**src/rtl/mod_seq_pkg.sv**
```systemverilog
// Shared types and default widths for the modulation step sequencer.
package mod_seq_pkg;

  localparam int unsigned MOD_DEPTH = 8;
  localparam int unsigned MOD_PW    = 16;
  localparam int unsigned MOD_DW    = 16;

  typedef enum logic [1:0] {
    IDLE,
    FETCH,
    RUN
  } state_t;

  typedef struct packed {
    logic [MOD_PW-1:0] half_period;
    logic [MOD_DW-1:0] dwell;
    logic              last;
  } mod_step_t;

endpackage

```
**src/rtl/mod_seq_table.sv**
```systemverilog
// Step table: one write port and one registered read port, contents are not reset.
module mod_seq_table
  import mod_seq_pkg::*;
#(
  parameter int unsigned DEPTH   = MOD_DEPTH,
  parameter type         entry_t = mod_step_t,
  parameter int unsigned AW      = $clog2(DEPTH)
) (
  input  logic          clk,
  input  logic          wr_en,
  input  logic [AW-1:0] wr_addr,
  input  entry_t        wr_data,
  input  logic [AW-1:0] rd_addr,
  output entry_t        rd_data
);

  entry_t mem [DEPTH];

  always_ff @(posedge clk) begin
    if (wr_en) begin
      mem[wr_addr] <= wr_data;
    end
    rd_data <= mem[rd_addr];
  end

endmodule

```
**src/rtl/mod_sequencer.sv**
```systemverilog
// Plays a table of modulation steps onto the modulator enable/half-period inputs,
// advancing on counted rising edges of the carrier sync strobe.
module mod_sequencer
  import mod_seq_pkg::*;
#(
  parameter int unsigned DEPTH = MOD_DEPTH,
  parameter int unsigned PW    = MOD_PW,
  parameter int unsigned DW    = MOD_DW,
  localparam int unsigned AW   = $clog2(DEPTH)
) (
  input  logic          clk,
  input  logic          rst,
  input  logic          sync,
  input  logic          wr_en,
  input  logic [AW-1:0] wr_addr,
  input  logic [PW-1:0] wr_half_period,
  input  logic [DW-1:0] wr_dwell,
  input  logic          wr_last,
  input  logic          start,
  input  logic          stop,
  input  logic          loop,
  output logic          mod_enable,
  output logic [PW-1:0] mod_half_period,
  output logic          busy,
  output logic [AW-1:0] step_idx,
  output logic          done
);

  typedef struct packed {
    logic [PW-1:0] half_period;
    logic [DW-1:0] dwell;
    logic          last;
  } step_t;

  state_t        state_q, state_d;
  logic          sync_q;
  logic [AW-1:0] idx_q, idx_d;
  logic [DW-1:0] cnt_q, cnt_d;
  logic [DW-1:0] curDwell_q, curDwell_d;
  logic          curLast_q, curLast_d;
  logic [PW-1:0] halfPeriod_q, halfPeriod_d;
  logic          enable_q, enable_d;
  logic          busy_q, busy_d;
  logic [AW-1:0] stepIdx_q, stepIdx_d;
  logic          done_q, done_d;

  step_t         wrEntry;
  step_t         rdEntry;
  logic          syncRise;
  logic [DW-1:0] dwellEff;
  logic [DW-1:0] cntInc;
  logic          stepEnd;
  logic          isLast;

  assign wrEntry = '{half_period: wr_half_period, dwell: wr_dwell, last: wr_last};

  // Read address follows the next index so the entry is ready during FETCH.
  mod_seq_table #(
    .DEPTH  (DEPTH),
    .entry_t(step_t)
  ) u_table (
    .clk    (clk),
    .wr_en  (wr_en),
    .wr_addr(wr_addr),
    .wr_data(wrEntry),
    .rd_addr(idx_d),
    .rd_data(rdEntry)
  );

  assign syncRise = sync & ~sync_q;
  assign dwellEff = (curDwell_q == '0) ? DW'(1) : curDwell_q;
  assign cntInc   = cnt_q + DW'(1);
  // First term covers a sync edge caught during FETCH on a one-edge step.
  assign stepEnd  = (cnt_q == dwellEff) || (syncRise && (cntInc == dwellEff));
  assign isLast   = curLast_q || (stepIdx_q == AW'(DEPTH - 1));

  always_comb begin
    state_d      = state_q;
    idx_d        = idx_q;
    cnt_d        = cnt_q;
    curDwell_d   = curDwell_q;
    curLast_d    = curLast_q;
    halfPeriod_d = halfPeriod_q;
    enable_d     = enable_q;
    busy_d       = busy_q;
    stepIdx_d    = stepIdx_q;
    done_d       = 1'b0;

    case (state_q)
      IDLE: begin
        if (start) begin
          state_d = FETCH;
          idx_d   = '0;
          busy_d  = 1'b1;
        end
      end
      FETCH: begin
        state_d      = RUN;
        cnt_d        = syncRise ? DW'(1) : '0;
        halfPeriod_d = rdEntry.half_period;
        enable_d     = |rdEntry.half_period;
        curDwell_d   = rdEntry.dwell;
        curLast_d    = rdEntry.last;
        stepIdx_d    = idx_q;
      end
      RUN: begin
        if (syncRise) begin
          cnt_d = cntInc;
        end
        if (stepEnd) begin
          if (!isLast) begin
            state_d = FETCH;
            idx_d   = idx_q + AW'(1);
          end else if (loop) begin
            state_d = FETCH;
            idx_d   = '0;
          end else begin
            state_d  = IDLE;
            busy_d   = 1'b0;
            enable_d = 1'b0;
            done_d   = 1'b1;
          end
        end
      end
      default: begin
        state_d  = IDLE;
        busy_d   = 1'b0;
        enable_d = 1'b0;
      end
    endcase

    if (stop) begin
      state_d  = IDLE;
      idx_d    = idx_q;
      busy_d   = 1'b0;
      enable_d = 1'b0;
      done_d   = 1'b0;
    end
  end

  always_ff @(posedge clk or posedge rst) begin
    if (rst) begin
      state_q      <= IDLE;
      sync_q       <= 1'b0;
      idx_q        <= '0;
      cnt_q        <= '0;
      curDwell_q   <= '0;
      curLast_q    <= 1'b0;
      halfPeriod_q <= '0;
      enable_q     <= 1'b0;
      busy_q       <= 1'b0;
      stepIdx_q    <= '0;
      done_q       <= 1'b0;
    end else begin
      state_q      <= state_d;
      sync_q       <= sync;
      idx_q        <= idx_d;
      cnt_q        <= cnt_d;
      curDwell_q   <= curDwell_d;
      curLast_q    <= curLast_d;
      halfPeriod_q <= halfPeriod_d;
      enable_q     <= enable_d;
      busy_q       <= busy_d;
      stepIdx_q    <= stepIdx_d;
      done_q       <= done_d;
    end
  end

  assign mod_enable      = enable_q;
  assign mod_half_period = halfPeriod_q;
  assign busy            = busy_q;
  assign step_idx        = stepIdx_q;
  assign done            = done_q;

endmodule

```
**config.mk**
```make
export PLATFORM = ihp-sg13g2
export DESIGN_NAME = mod_sequencer
export DESIGN_NICKNAME = d
export VERILOG_FILES = /design/src/rtl/mod_seq_pkg.sv /design/src/rtl/mod_seq_table.sv /design/src/rtl/mod_sequencer.sv
export SDC_FILE = /design/constraint.sdc
export NUM_CORES = 1
export LEC_CHECK = 0
export ABC_AREA = 1
export BUFFER_PORTS_ARGS = -buffer_cell sg13g2_buf_4
export CAP_MARGIN = 15
export CORE_MARGIN = 22
export CORE_UTILIZATION = 45
export DETAILED_ROUTE_END_ITERATION = 16
export PLACE_DENSITY = 0.72
export SLEW_MARGIN = 20
export SYNTH_ARGS = -nofsm -noshare
export SYNTH_HDL_FRONTEND = slang
export SYNTH_SLANG_ARGS = --single-unit
```
**constraint.sdc**
```tcl
create_clock -name clk -period 2.68 [get_ports clk]
set_clock_uncertainty 0.15 [all_clocks]
set_input_delay 0.536 -clock clk [delete_from_list [all_inputs] [get_ports clk]]
set_output_delay 0.536 -clock clk [all_outputs]
set_load 0.005 [all_outputs]
```
* Yosys cells after proc, flatten, opt, wreduce, memory -nomap -nowiden *
Memory sizes are Yosys's and may differ from the RTL's. A register that Yosys moved wholly into a read port is not among the register bits.
Index checks and enable logic that the tools add are counted.

word-level totals
  logic and storage cells = 70
  latch bits = 0
  memory bits (writable) = 264
  output and inout port bits = 22
  memories = 1
  bits in read-only memories = 0
  flip-flop bits (word level) = 61

operators by class
  reduce and logical (&&, ||, !) cells = 11
  shift-type cells = 0
  divide/modulo/power cells = 0
  $add $sub $neg = 2
  order comparisons = 0
  multiply operators = 0
  equality and inequality tests = 12
  bitwise gates (word level) = 2
  mux-type cells = 31

memory list
  memory       depth  bits a word  read ports  clocked after Yosys merged registers in  write ports  RTL line             text
  u_table.mem  8      33           1           1                                        1            mod_seq_table.sv:17  entry_t mem [DEPTH];

operators with widths
  kind                                                              count
  16-bit == test                                                    2
  16-bit two-way mux                                                2
  16-bit case mux with 2 select lines                               1
  16-bit by 1-bit adder with 16-bit output (second input constant)  1
  16-bit zero test                                                  1
  1-bit two-way mux                                                 16
  16-bit OR reduction                                               1
  3-bit two-way mux                                                 5
  3-bit != test (second input constant)                             4
  2-bit two-way mux                                                 3
  2-bit != test (second input constant)                             3
  1-bit case mux with 3 select lines                                2
  2-bit case mux with 3 select lines                                1
  3-bit case mux with 2 select lines                                1
  5-bit AND reduction                                               1
  2-bit AND reduction                                               2
  4-bit AND reduction                                               1
  3-bit by 1-bit adder with 3-bit output (second input constant)    1
  3-bit == test (second input constant)                             1
  2-bit by 1-bit == test with 1-bit output (second input constant)  1
  2-bit == test (second input constant)                             1
  2-bit zero test                                                   1
  1-bit logical OR                                                  2
  2-bit nonzero test                                                1
  3 further kinds                                                   3

* Depth between registers and ports, before layout *
Gate-level depths: netlist of the first run.

  depth in word-level cells = 8
  depth in mapped cells = 27
  depth with buffers taken out = 22

* Modules after synthesis *
Synthesis of the first run repeated with hierarchy kept, for this count alone.

unflattened totals
  cell total of the unflattened synthesis = 2098
  area total of the unflattened synthesis = 31973.0 µm²

by module, submodules not included
  module         times used  area each (µm²)  cells an instance  sequential area each (µm²)
  mod_seq_table  1           26252.6          1742               14549.7
  mod_sequencer  1           5720.4           356                2988.3

* Worst setup path after synthesis of the first run *
No wires, ideal clock.

  path type = register to register
  from = reg cnt_q[0]
  to = reg, netlist name u_table.rd_data[29]
  setup slack = 205 ps
  data arrival time = 2210 ps
  clock period less this slack = 2475 ps
  cell stages (with the launch flop) = 26
  path buffers = 7
  path through = dfrbpq_1 -> buf_8 -> nand2_2 -> nor3_2 -> nand4_1 -> buf_4 -> nor3_2 -> nand4_1 -> nor3_2 -> nand2_2 -> nand2_2 -> nand2_2 -> nand3_1 -> nand3_1 -> buf_8 -> nand3_1 -> buf_4 -> nand2_2 -> buf_16 -> buf_16 -> buf_16 -> nand2b_2 -> nand3_1 -> nand2_2 -> nand2_2 -> nand2_2

on the way
  longest elaborated chain between the ends = 7
  elaborated cells on any way between the ends = 8
  classes of those cells = add/sub (1); eq/ne (2); mux (3); reduce/logical (2)

RTL lines
  element                                   RTL line              text
  start, declared                           mod_sequencer.sv:38   logic [DW-1:0] cnt_q, cnt_d;
  start signal, assigned                    mod_sequencer.sv:158  cnt_q <= cnt_d;
  16-bit by 1-bit adder with 16-bit output  mod_sequencer.sv:72   assign cntInc = cnt_q + DW'(1);
  16-bit == test                            mod_sequencer.sv:74   assign stepEnd = (cnt_q == dwellEff) || (syncRise && (cntInc == dwellEff));
  1-bit logical AND                         mod_sequencer.sv:74
  1-bit logical OR *                        mod_sequencer.sv:74
  3-bit two-way mux *                       mod_sequencer.sv:110  if (stepEnd) begin
  3-bit case mux with 2 select lines *      mod_sequencer.sv:89   case (state_q)
  3-bit two-way mux *                       mod_sequencer.sv:132  if (stop) begin

Mark *: on every way between the ends. The rest lies on a longest branch, timed or not.
A chain may end at the register's enable or synchronous reset.

* Final worst setup path of the first run *
  from = reg cnt_q[1]
  to = reg, netlist name u_table.rd_data[8]

on the way
  longest elaborated chain between the ends = 7
  elaborated cells on any way between the ends = 8
  classes of those cells = add/sub (1); eq/ne (2); mux (3); reduce/logical (2)

RTL lines
  element                                   RTL line
  16-bit by 1-bit adder with 16-bit output  mod_sequencer.sv:72
  16-bit == test                            mod_sequencer.sv:74
  1-bit logical AND                         mod_sequencer.sv:74
  1-bit logical OR *                        mod_sequencer.sv:74
  3-bit two-way mux *                       mod_sequencer.sv:110
  3-bit case mux with 2 select lines *      mod_sequencer.sv:89
  3-bit two-way mux *                       mod_sequencer.sv:132

Marks and branches as above.

==> results.py, run 1 <==
metrics = {
    "yosys": {
        "ys_seq_elements": 358,
        "synth_warnings": 1,
        "syn_area_per_cell_um2": 16.3,
        "syn-cell-area_um2": 33000,
        "synth_top_area_cell": "dfrbpq_1",
        "synth_cells": 2023,
        "yosys.cell_types.count": 31,
        "synth_top_area_share_pct": 53.1,
        "ys_seq_area_share_pct": 53.1,
        "ys_top_cells_by_area": "dfrbpq_1 53%, o21ai_1 7.7%, nand3_1 7.2%",
    },
    "placement": {
        "place_area_um2": 36600,
        "hpwl_um": 47300,
        "port_buffers": 64,
        "routabilityCongestion": 0.474,
    },
    "critical_path": {
        "crit_buf_inv": 5,
        "end_kind": "flop",
        "crit_chain": "nand2_2, nor3_2, nand4_1, nor3_2, nand4_1, nor3_2, nand3_1, nand2_2, nand3_1, nand3_1, nand3_1, buf_4, buf_8, buf_8, buf_1, buf_4, nand3_1, nand3_1, nand2_2, nand2_2, nand2_2",
        "slowest_delay_ns": 0.20,
        "crit_slowest_cell": "dfrbpq_2",
        "rr_worst_depth": 21,
        "worstSetupPathType": "flop to flop",
        "path_delay_family": "simple AND/OR/NAND/NOR gates",
        "worst-endpoint-arrival_ns": 2.70,
        "crit_path_max_fanout": 8,
        "crit_top_cell": "nand3_1",
        "crit_required_ns": 2.74,
        "critical_path_depth": 21,
        "start_kind": "flop",
    },
    "global_routing": {
        "grt_overflow": 0,
        "grt.busiest_layer": "Metal2",
        "grt_pass1_wl_um": 97800,
        "grt_pass1_vias": 14922,
        "antenna_found_initial": 0,
        "grtUsagemetal3_pct": 13.2,
        "grt_max_degree": 9,
        "use_metal4_pct": 0.134,
        "gr-usage-all-layers_pct": 8.14,
        "grt_use_metal2_pct": 19.9,
    },
    "final_layout": {
        "drive_above_1_share_pct": 18.7,
        "syn_to_final_growth_pct": 21.7,
        "nets": 2613,
        "final_cell_area_um2": 40200,
        "final_cell_mix": "354 x dfrbpq_1, 318 x nand2_1, 297 x tiehi, 279 x o21ai_1, 261 x nand3_1",
        "antennaDiodeCount": 0,
        "mostFrequentLayoutCell": "dfrbpq_1",
    },
    "clock_network": {
        "cts.sinks": 358,
        "cts.path.max_buffers": 3,
        "cts-root-buf": "buf_8",
        "htreeDepth": 3,
        "insertion_delay_ns": 0.33,
        "numCtsBuffers": 54,
        "cts_tree": "built",
        "clk_transition_reported_paths_ns": 0.03,
    },
    "timing": {
        "finalHoldViolCount": 0,
        "tightest_slew_ns": 0.366,
        "drv_slew": 0,
        "min_period_over_period_pct": 98.5,
        "drv_fanout": 0,
        "min_period_ns": 2.64,
        "finalSetupViolCount": 0,
        "rsz0062_at_grt": "true",
        "max_slew_margin_pct": 85.4,
        "fmax_mhz": 379,
        "holdWs_ns": 0.133,
    },
    "route": {
        "ant_nets": 0,
        "wl_um": 62600,
        "drtPass1Iterations": 4,
        "vias": 14556,
        "drtIter0Drc": 774,
        "wl_per_cell_um": 24.4,
        "drc": 0,
        "avgViaCountPerCell": 5.66,
    },
    "floorplanning": {
        "die_w_um": 315,
        "taps": 0,
        "dieArea_um2": 99200,
        "coreArea_um2": 72700,
        "rows": 71,
        "fp.dieH_um": 315,
        "io_pins": 65,
        "start_util_pct": 45.5,
    },
    "pwr": {
        "p_clk_share_pct": 27.5,
        "cellLeakagePower_nw": 2320,
        "pwr-share-seq_pct": 57.3,
        "cellPowerDensity_nw_per_um2": 394,
        "peakVddDrop_v": 0.0203,
        "p_comb_share_pct": 15.1,
        "intPower_mw": 12.7,
        "switching_share_pct": 20.0,
        "p_sw_mw": 3.17,
    },
    "worst_hold_path": {
        "whs_path_depth": 2,
        "hold_path_class": "flop to flop",
    },
    "run": {
        "maxCapViolCount": 0,
    },
    "run_status": {
        "status": "completed",
    },
}
## sequential cells by signal (all words and copies together), names as in the netlist
| name | cells |
|---|---|
| cnt_q | 16 |
| curLast_q | 1 |
| step_idx | 3 |
| sync_q | 1 |
| idx_q | 3 |
| state_q | 2 |
| busy | 1 |
| mod_enable | 1 |
| u_table.rd_data | 33 |
| curDwell_q | 16 |
| u_table.mem | 264 |
| mod_half_period | 16 |
| done | 1 |
## synth_stat cells
master / instances
nand3_1: 261
nand4_1: 5
nand2b_2: 69
nand2b_1: 67
a221oi_1: 4
inv_1: 180
buf_8: 12
a22oi_1: 4
nor2_2: 1
buf_1: 76
nor3_1: 5
buf_2: 35
o21ai_1: 279
nand2_2: 171
nor2b_1: 9
inv_8: 1
nor4_1: 6
a21o_1: 1
xor2_1: 4
nand2_1: 319
a21oi_1: 18
nor3_2: 4
buf_4: 12
tiehi: 1
dfrbpq_1: 358
buf_16: 10
xnor2_1: 17
nand3b_1: 33
mux2_1: 25
nor2_1: 35
inv_2: 1
## worst paths after layout
path	slack [ns]	start	end
max reg2reg	0.04	cnt_q[1]$_DFFE_PP0P_	u_table.rd_data[8]$_DFF_P_
min	0.13	u_table.rd_data[1]$_DFF_P_	curDwell_q[0]$_DFFE_PP0P_
max in group asynchronous	1.45	rst	mod_half_period[9]$_DFFE_PP0P_
min in group asynchronous	0.43	rst	busy$_DFFE_PP0P_
max	0.04	cnt_q[1]$_DFFE_PP0P_	u_table.rd_data[8]$_DFF_P_
min reg2reg	0.13	u_table.rd_data[1]$_DFF_P_	curDwell_q[0]$_DFFE_PP0P_
## layer usage
layer   part of all wire, %  wire, µm
Metal4                  2.9      1830
Metal2                   54     33600
Metal3                   43     27200
Metal5                0.021        13
## timing repair
action,CTS,global route
hold endpoints to repair,0,0
resized for setup,3,107
cloned,0,0
endpoints found under the setup margin,7,33
hold buffers,0,0
setup buffers,4,33
pin swaps,2,72
## stage by stage
step / setup WS, ns / power, mW / setup TNS [ns] / cells / utilization [%]
2_1_floorplan: 0.205 / 10.7 / 0 / 2319 / -
3_3_place_gp: -0.0678 / 11.3 / -0.113 / 2476 / 50.4
3_5_place_dp: -0.0983 / 11.4 / -1.24 / 2478 / 50.4
4_1_cts: 0.00338 / 15.8 / 0 / 2540 / 53.8
5_1_grt: -0.122 / 16.4 / -3.05 / 2572 / 55.4
6_report: 0.0389 / 15.9 / 0 / 2572 / 55.4
## final cells by class
class / count / area, µm²
fill: 3856 / 32400
sequential: 358 / 17500
multi-input combinational: 1337 / 12700
timing repair buffer: 340 / 4390
clock buffer: 57 / 2390
tie: 297 / 2160
inverter: 182 / 1010
clock inverter: 1 / 7.26
## power groups by stage
stage / combinational [mW] / clock, mW / sequential [mW]
2_1_floorplan: 1.67 / 0 / 8.98
3_3_place_gp: 2.22 / 0 / 9.13
3_5_place_dp: 2.29 / 0 / 9.15
4_1_cts: 2.32 / 4.39 / 9.10
5_1_grt: 2.66 / 4.59 / 9.18
6_report: 2.40 / 4.36 / 9.09
## tightest hold or removal path: stages, from the launching register on
cell and delay, ns:
dfrbpq_1 0.17, nand2_1 0.04, o21ai_1 0.04
## kinds of logic (layout without fill, tap and decap cells)
kind of cell           count (synthesis)  in the layout  share of synthesized area (%)
other                                  1            297                         0.0220
AO/OA/AOI/OAI                        306            306                           8.50
flip-flops                           358            358                           53.1
multiplexers                          25             25                           1.37
XOR/XNOR                              21             21                          0.922
AND/OR/NAND/NOR                      985            985                           27.7
buffers and inverters                327            580                           8.43
(Power assumes the default switching activity.)
==> run 2, diff against run 1 <==
- CELL_PAD_IN_SITES_DETAIL_PLACEMENT: not set -> 0
- CELL_PAD_IN_SITES_GLOBAL_PLACEMENT: not set -> 1
- CTS_CLUSTER_SIZE: not set -> 5
- PLACE_DENSITY: 0.72 -> 0.84
==> run 2 against run 1 <==
Compared with the run above:
- the run now ends with fanout limit unresolved
- final cell count rose by 0.89%
- critical endpoint is now u_table.rd_data[31]$_DFF_P_
- clock power rose by 66%
- first-iteration DRC count fell by 23%
==> results.py, run 2 (synthesis results as in run 1) <==
metrics = {
    "worst_hold_path": {
        "whs_path_depth": 1,
        "hp-start": "sync",
        "hold_path_class": "input port to flop",
        "holdPathEnd": "sync_q$_DFF_PP0_",
    },
    "final_layout": {
        "nets": 2631,
        "syn_to_final_growth_pct": 27.0,
        "final_cell_mix": "354 x dfrbpq_1, 319 x nand2_1, 297 x tiehi, 279 x o21ai_1, 261 x nand3_1",
        "mostFrequentLayoutCell": "dfrbpq_1",
        "biggestRegsByFlops": "u_table.mem: 264 flops, u_table.rd_data: 33 flops",
        "largest_reg_flops": 264,
        "fin_cells": 2595,
        "final_cell_area_um2": 42000,
        "antennaDiodeCount": 0,
        "regMostFlops": "u_table.mem",
        "drive_above_1_share_pct": 20.4,
        "final_core_util_pct": 57.8,
    },
    "clock_network": {
        "htreeDepth": 4,
        "insertion_delay_ns": 0.40,
        "cts.path.max_buffers": 3,
        "cts_tree": "built",
        "cts.sinks": 358,
        "numCtsBuffers": 89,
        "cts-root-buf": "buf_8",
        "clk_transition_reported_paths_ns": 0.02,
    },
    "critical_path": {
        "crit_path_max_fanout": 8,
        "end_kind": "flop",
        "rr_worst_depth": 20,
        "start_kind": "flop",
        "crit_required_ns": 2.81,
        "crit_path_start": "cnt_q[0]$_DFFE_PP0P_",
        "worst-endpoint-arrival_ns": 2.72,
        "regToRegStartpoint": "cnt_q[0]$_DFFE_PP0P_",
        "worstSetupPathType": "flop to flop",
        "r2r_end": "u_table.rd_data[31]$_DFF_P_",
        "rrSetupSlack_ns": 0.09,
    },
    "timing": {
        "min_period_over_period_pct": 96.6,
        "finalHoldViolCount": 0,
        "drv_fanout": 1,
        "max_slew_margin_pct": 81.6,
        "finalSetupViolCount": 0,
        "tightest_slew_ns": 0.460,
        "rsz0062_at_grt": "true",
        "drv_slew": 0,
        "min_period_ns": 2.59,
        "fmax_mhz": 386,
    },
    "run_status": {
        "violations": "fanout limit",
        "status": "complete, but fails checks",
    },
    "route": {
        "ant_nets": 0,
        "dr_wl_metal3_um": 27500,
        "vias": 14656,
        "drc": 0,
        "wl_metal4_um": 1810,
        "drtIter0Drc": 596,
        "metal2_length_um": 34500,
        "avgViaCountPerCell": 5.65,
        "wl_um": 63800,
        "wl_per_cell_um": 24.6,
        "drtPass1Iterations": 6,
    },
    "pwr": {
        "peakVddDrop_v": 0.0119,
        "p_clk_share_pct": 38.7,
        "intPower_mw": 15.1,
        "p_sw_mw": 3.64,
        "p_comb_share_pct": 12.6,
        "cellPowerDensity_nw_per_um2": 446,
        "cellLeakagePower_nw": 2260,
        "pwr-share-seq_pct": 48.7,
        "switching_share_pct": 19.5,
    },
    "floorplanning": {
        "coreArea_um2": 72700,
        "dieArea_um2": 99200,
        "io_pins": 65,
        "die_w_um": 315,
        "rows": 71,
        "fp.dieH_um": 315,
        "start_util_pct": 45.5,
        "taps": 0,
    },
    "global_routing": {
        "grt_pass1_wl_um": 98500,
        "gr-usage-all-layers_pct": 8.37,
        "grt_overflow": 0,
        "grt_pass1_vias": 14911,
        "antenna_found_initial": 0,
        "grt_max_degree": 17,
    },
    "run": {
        "maxCapViolCount": 0,
    },
    "placement": {
        "routabilityCongestion": 0.469,
        "hpwl_um": 47200,
        "place_inst": 2471,
        "port_buffers": 64,
        "place_area_um2": 36600,
    },
}
## run 2: cell count changes in the layout (fill, tap and decap cells not counted), sizes merged
cell	delta
buf	+23
## run 2: layout make-up
type | instances | area, µm²
clock buffer | 97 | 4380
clock inverter | 1 | 7.26
fill | 3743 | 30700
inverter | 182 | 1020
multi-input combinational | 1337 | 12700
sequential | 358 | 17500
tie | 297 | 2160
timing repair buffer | 323 | 4130
## run 2: through the flow
step	setup TNS, ns	hold slack [ns]	setup WS, ns	power (mW)
after floorplan	0	0.108	0.205	10.7
after global placement	-0.335	0.113	-0.0457	11.4
after detailed placement	-2.60	0.119	-0.141	11.4
after CTS	0	0.0223	0.00206	18.7
after global routing	-3.61	0.0102	-0.145	19.3
final	0	0.0735	0.0915	18.7
## run 2: power groups by stage
stage,Clock (mW),Sequential [mW],Combinational [mW]
after floorplan,0,8.98,1.67
after global placement,0,9.14,2.22
after detailed placement,0,9.16,2.26
after CTS,7.27,9.12,2.29
after global routing,7.50,9.20,2.63
final,7.23,9.11,2.37
## run 2: timing repair
| item | CTS | global route |
|---|---|---|
| pin swaps | 6 | 50 |
| cloned | 0 | 0 |
| resized for setup | 16 | 97 |
| endpoints found under the setup margin | 25 | 33 |
| hold buffers | 0 | 0 |
| setup buffers | 10 | 17 |
## run 2: worst max-delay path by stage
stage,endpoint,slack (ns)
after floorplan,u_table.rd_data[29]$_DFF_P_,0.20
after global placement,u_table.rd_data[11]$_DFF_P_,-0.05
after detailed placement,u_table.rd_data[11]$_DFF_P_,-0.14
after CTS,u_table.rd_data[30]$_DFF_P_,0.002
after global routing,u_table.rd_data[28]$_DFF_P_,-0.15
final,u_table.rd_data[31]$_DFF_P_,0.09
## run 2: metal layers
metal   track usage, %  share of wire (%)  vias to the layer above
Metal1               -                  -                     7689
Metal2            20.9                 54                     6685
Metal3            13.3                 43                      282
Metal4           0.104                2.8                        0
Metal5               0                  0                        -
## run 2: worst max-delay path, cell delays in order (launching register included)
cell	delay, ns
dfrbpq_2	0.19
nand2_2	0.06
nor3_2	0.11
nand4_1	0.10
buf_2	0.11
nor3_2	0.12
nand4_1	0.18
nor3_2	0.12
buf_1	0.12
xnor2_1	0.11
nand3_1	0.16
nand3_1	0.10
nand3_1	0.10
nand2_2	0.05
buf_8	0.10
buf_2	0.11
buf_2	0.15
nand3_1	0.15
nand2_2	0.06
nand2_2	0.06
nand2_2	0.05
==> run 3, diff against run 2 <==
- CORE_ASPECT_RATIO: not set -> 1.75
- PLACE_DENSITY: 0.84 -> not set
- PLACE_DENSITY_LB_ADDON: not set -> 0.1
- REMOVE_ABC_BUFFERS: not set -> 1
==> run 3 against run 2 <==
Compared with the run above:
- clock power is essentially flat
- largest cell class unchanged
- the flow still finishes with violations (fanout limit)
- via count rose by 0.29%
- hold slack improved by 0.048 ns
- highest routed layer unchanged
- register-to-register slack worse by 0.04 ns
==> results.py, run 3 (synthesis results as in run 1) <==
metrics = {
    "clock_network": {
        "cts-root-buf": "buf_16",
        "cts.path.max_buffers": 3,
        "numCtsBuffers": 89,
        "cts_tree": "built",
        "cts.sinks": 358,
        "htreeDepth": 4,
        "clk_transition_reported_paths_ns": 0.02,
        "insertion_delay_ns": 0.32,
    },
    "floorplanning": {
        "start_util_pct": 45.5,
        "dieArea_um2": 100000,
        "coreArea_um2": 72700,
        "io_pins": 65,
        "fp.dieH_um": 402,
        "rows": 94,
        "die_w_um": 249,
        "taps": 0,
    },
    "pwr": {
        "cellLeakagePower_nw": 2210,
        "p_clk_share_pct": 38.5,
        "p_sw_mw": 3.70,
        "p_comb_share_pct": 13.2,
        "peakVddDrop_v": 0.0274,
        "switching_share_pct": 19.6,
        "pwr-share-seq_pct": 48.3,
        "cellPowerDensity_nw_per_um2": 445,
        "p_total_mw": 18.9,
        "intPower_mw": 15.2,
    },
    "global_routing": {
        "grt_pass1_wl_um": 102000,
        "gr-usage-all-layers_pct": 8.85,
        "antenna_found_initial": 0,
        "grt_overflow": 0,
        "grt_pass1_vias": 14724,
        "grt_max_degree": 17,
    },
    "timing": {
        "finalHoldViolCount": 0,
        "rsz0062_at_grt": "true",
        "tightest_slew_ns": 0.529,
        "tns_ns": 0,
        "fmax_mhz": 380,
        "setup_slack_ns": 0.0514,
        "drv_slew": 0,
        "finalSetupViolCount": 0,
        "max_slew_margin_pct": 78.9,
        "min_period_ns": 2.63,
        "drv_fanout": 1,
        "min_period_over_period_pct": 98.1,
    },
    "critical_path": {
        "crit_required_ns": 2.74,
        "worst-endpoint-arrival_ns": 2.68,
        "end_kind": "flop",
        "slowest_delay_ns": 0.20,
        "crit_top_cell": "nand3_1",
        "critical_path_depth": 23,
        "crit_path_max_fanout": 8,
        "crit_path_start": "cnt_q[0]$_DFFE_PP0P_",
        "start_kind": "flop",
        "worstSetupPathType": "flop to flop",
        "crit_slowest_cell": "dfrbpq_2",
        "rr_worst_depth": 23,
        "regToRegStartpoint": "cnt_q[0]$_DFFE_PP0P_",
        "crit_buf_inv": 6,
        "crit_chain": "buf_8, nand3_1, nor3_2, nand4_1, nor3_2, nand4_1, nand2_1, nand3_1, nor2_1, nand3_1, buf_4, nand3_1, nand3_1, buf_4, nand2_2, buf_1, buf_8, buf_2, nand2b_1, nand3_1, nand2_2, nand2_2, nand2_2",
        "path_delay_family": "simple AND/OR/NAND/NOR gates",
    },
    "run_status": {
        "violations": "fanout limit",
        "status": "complete, but fails checks",
    },
    "worst_hold_path": {
        "hp-start": "u_table.rd_data[8]$_DFF_P_",
        "hold_path_class": "flop to flop",
        "whs_path_depth": 2,
    },
    "placement": {
        "port_buffers": 64,
        "place_inst": 2510,
        "pre_cts_ws_ns": -0.298,
        "routabilityCongestion": 0.486,
        "hpwl_um": 51800,
    },
    "final_layout": {
        "final_cell_mix": "355 x dfrbpq_1, 319 x nand2_1, 297 x tiehi, 279 x o21ai_1, 261 x nand3_1",
        "antennaDiodeCount": 0,
        "mostFrequentLayoutCell": "dfrbpq_1",
        "biggestRegsByFlops": "u_table.mem: 264 flops, u_table.rd_data: 33 flops",
        "regMostFlops": "u_table.mem",
        "fin_cells": 2627,
        "syn_to_final_growth_pct": 28.2,
        "drive_above_1_share_pct": 20.8,
        "nets": 2663,
        "final_core_util_pct": 58.3,
        "largest_reg_flops": 264,
    },
    "route": {
        "drc": 0,
        "drtIter0Drc": 649,
        "wl_um": 66800,
        "avgViaCountPerCell": 5.59,
        "ant_nets": 0,
        "wl_per_cell_um": 25.4,
        "drtPass1Iterations": 5,
        "vias": 14698,
    },
    "run": {
        "maxCapViolCount": 0,
    },
}
run 3: changes by cell type in the layout (fill, tap and decap cells not counted), sizes merged:
cell	change
buf	+32
run 3: power groups by stage:
stage / Clock [mW] / Sequential (mW) / Combinational (mW)
floorplan: 0 / 8.98 / 1.61
global placement: 0 / 9.15 / 2.34
detailed placement: 0 / 9.16 / 2.37
CTS: 7.32 / 9.12 / 2.44
global route: 7.54 / 9.20 / 2.77
finish: 7.26 / 9.11 / 2.50
run 3: layout make-up:
cell class	count	area, µm²
Inverter	182	1010
Fill cell	3890	30300
Tie cell	297	2160
Timing Repair Buffer	355	4530
Sequential cell	358	17500
Multi-Input combinational cell	1337	12700
Clock inverter	1	7.26
Clock buffer	97	4400
run 3: what timing repair did:
item / 4_1_cts / 5_1_grt
cloned: 0 / 0
pin swaps: 11 / 45
endpoints found under the hold margin: 0 / 0
setup endpoints to repair: 33 / 33
hold buffers: 0 / 0
resized for setup: 23 / 61
setup buffers: 6 / 16
run 3: tightest hold or removal path: stages, from the launching register on:
cell,delay (ns)
dfrbpq_1,0.16
nand2_1,0.04
o21ai_1,0.04
run 3: metal layers:
| metal | vias to the layer above | wire length (µm) | global-route usage [%] |
|---|---|---|---|
| Metal4 | 0 | 1430 | 0.0175 |
| Metal1 | 7771 | - | - |
| Metal5 | - | 0 | 0 |
| Metal3 | 252 | 26500 | 12.7 |
| Metal2 | 6675 | 39000 | 23.9 |
run 3: worst paths after layout:
check                      slack [ns]                          to
setup reg to reg                 0.05  u_table.rd_data[0]$_DFF_P_
setup / recovery                 0.05  u_table.rd_data[0]$_DFF_P_
max in group asynchronous        1.39       cnt_q[14]$_DFFE_PP0P_
hold reg to reg                  0.12   curDwell_q[7]$_DFFE_PP0P_
hold / removal                   0.12   curDwell_q[7]$_DFFE_PP0P_
min in group asynchronous        0.46   curDwell_q[5]$_DFFE_PP0P_
run 3: per-stage QoR:
stage | hold WS [ns] | area, µm²
global route | 0.0981 | 42400
detailed placement | 0.116 | 37200
floorplan | 0.108 | 33400
CTS | 0.112 | 41800
global placement | 0.113 | 37200
finish | 0.122 | 42400
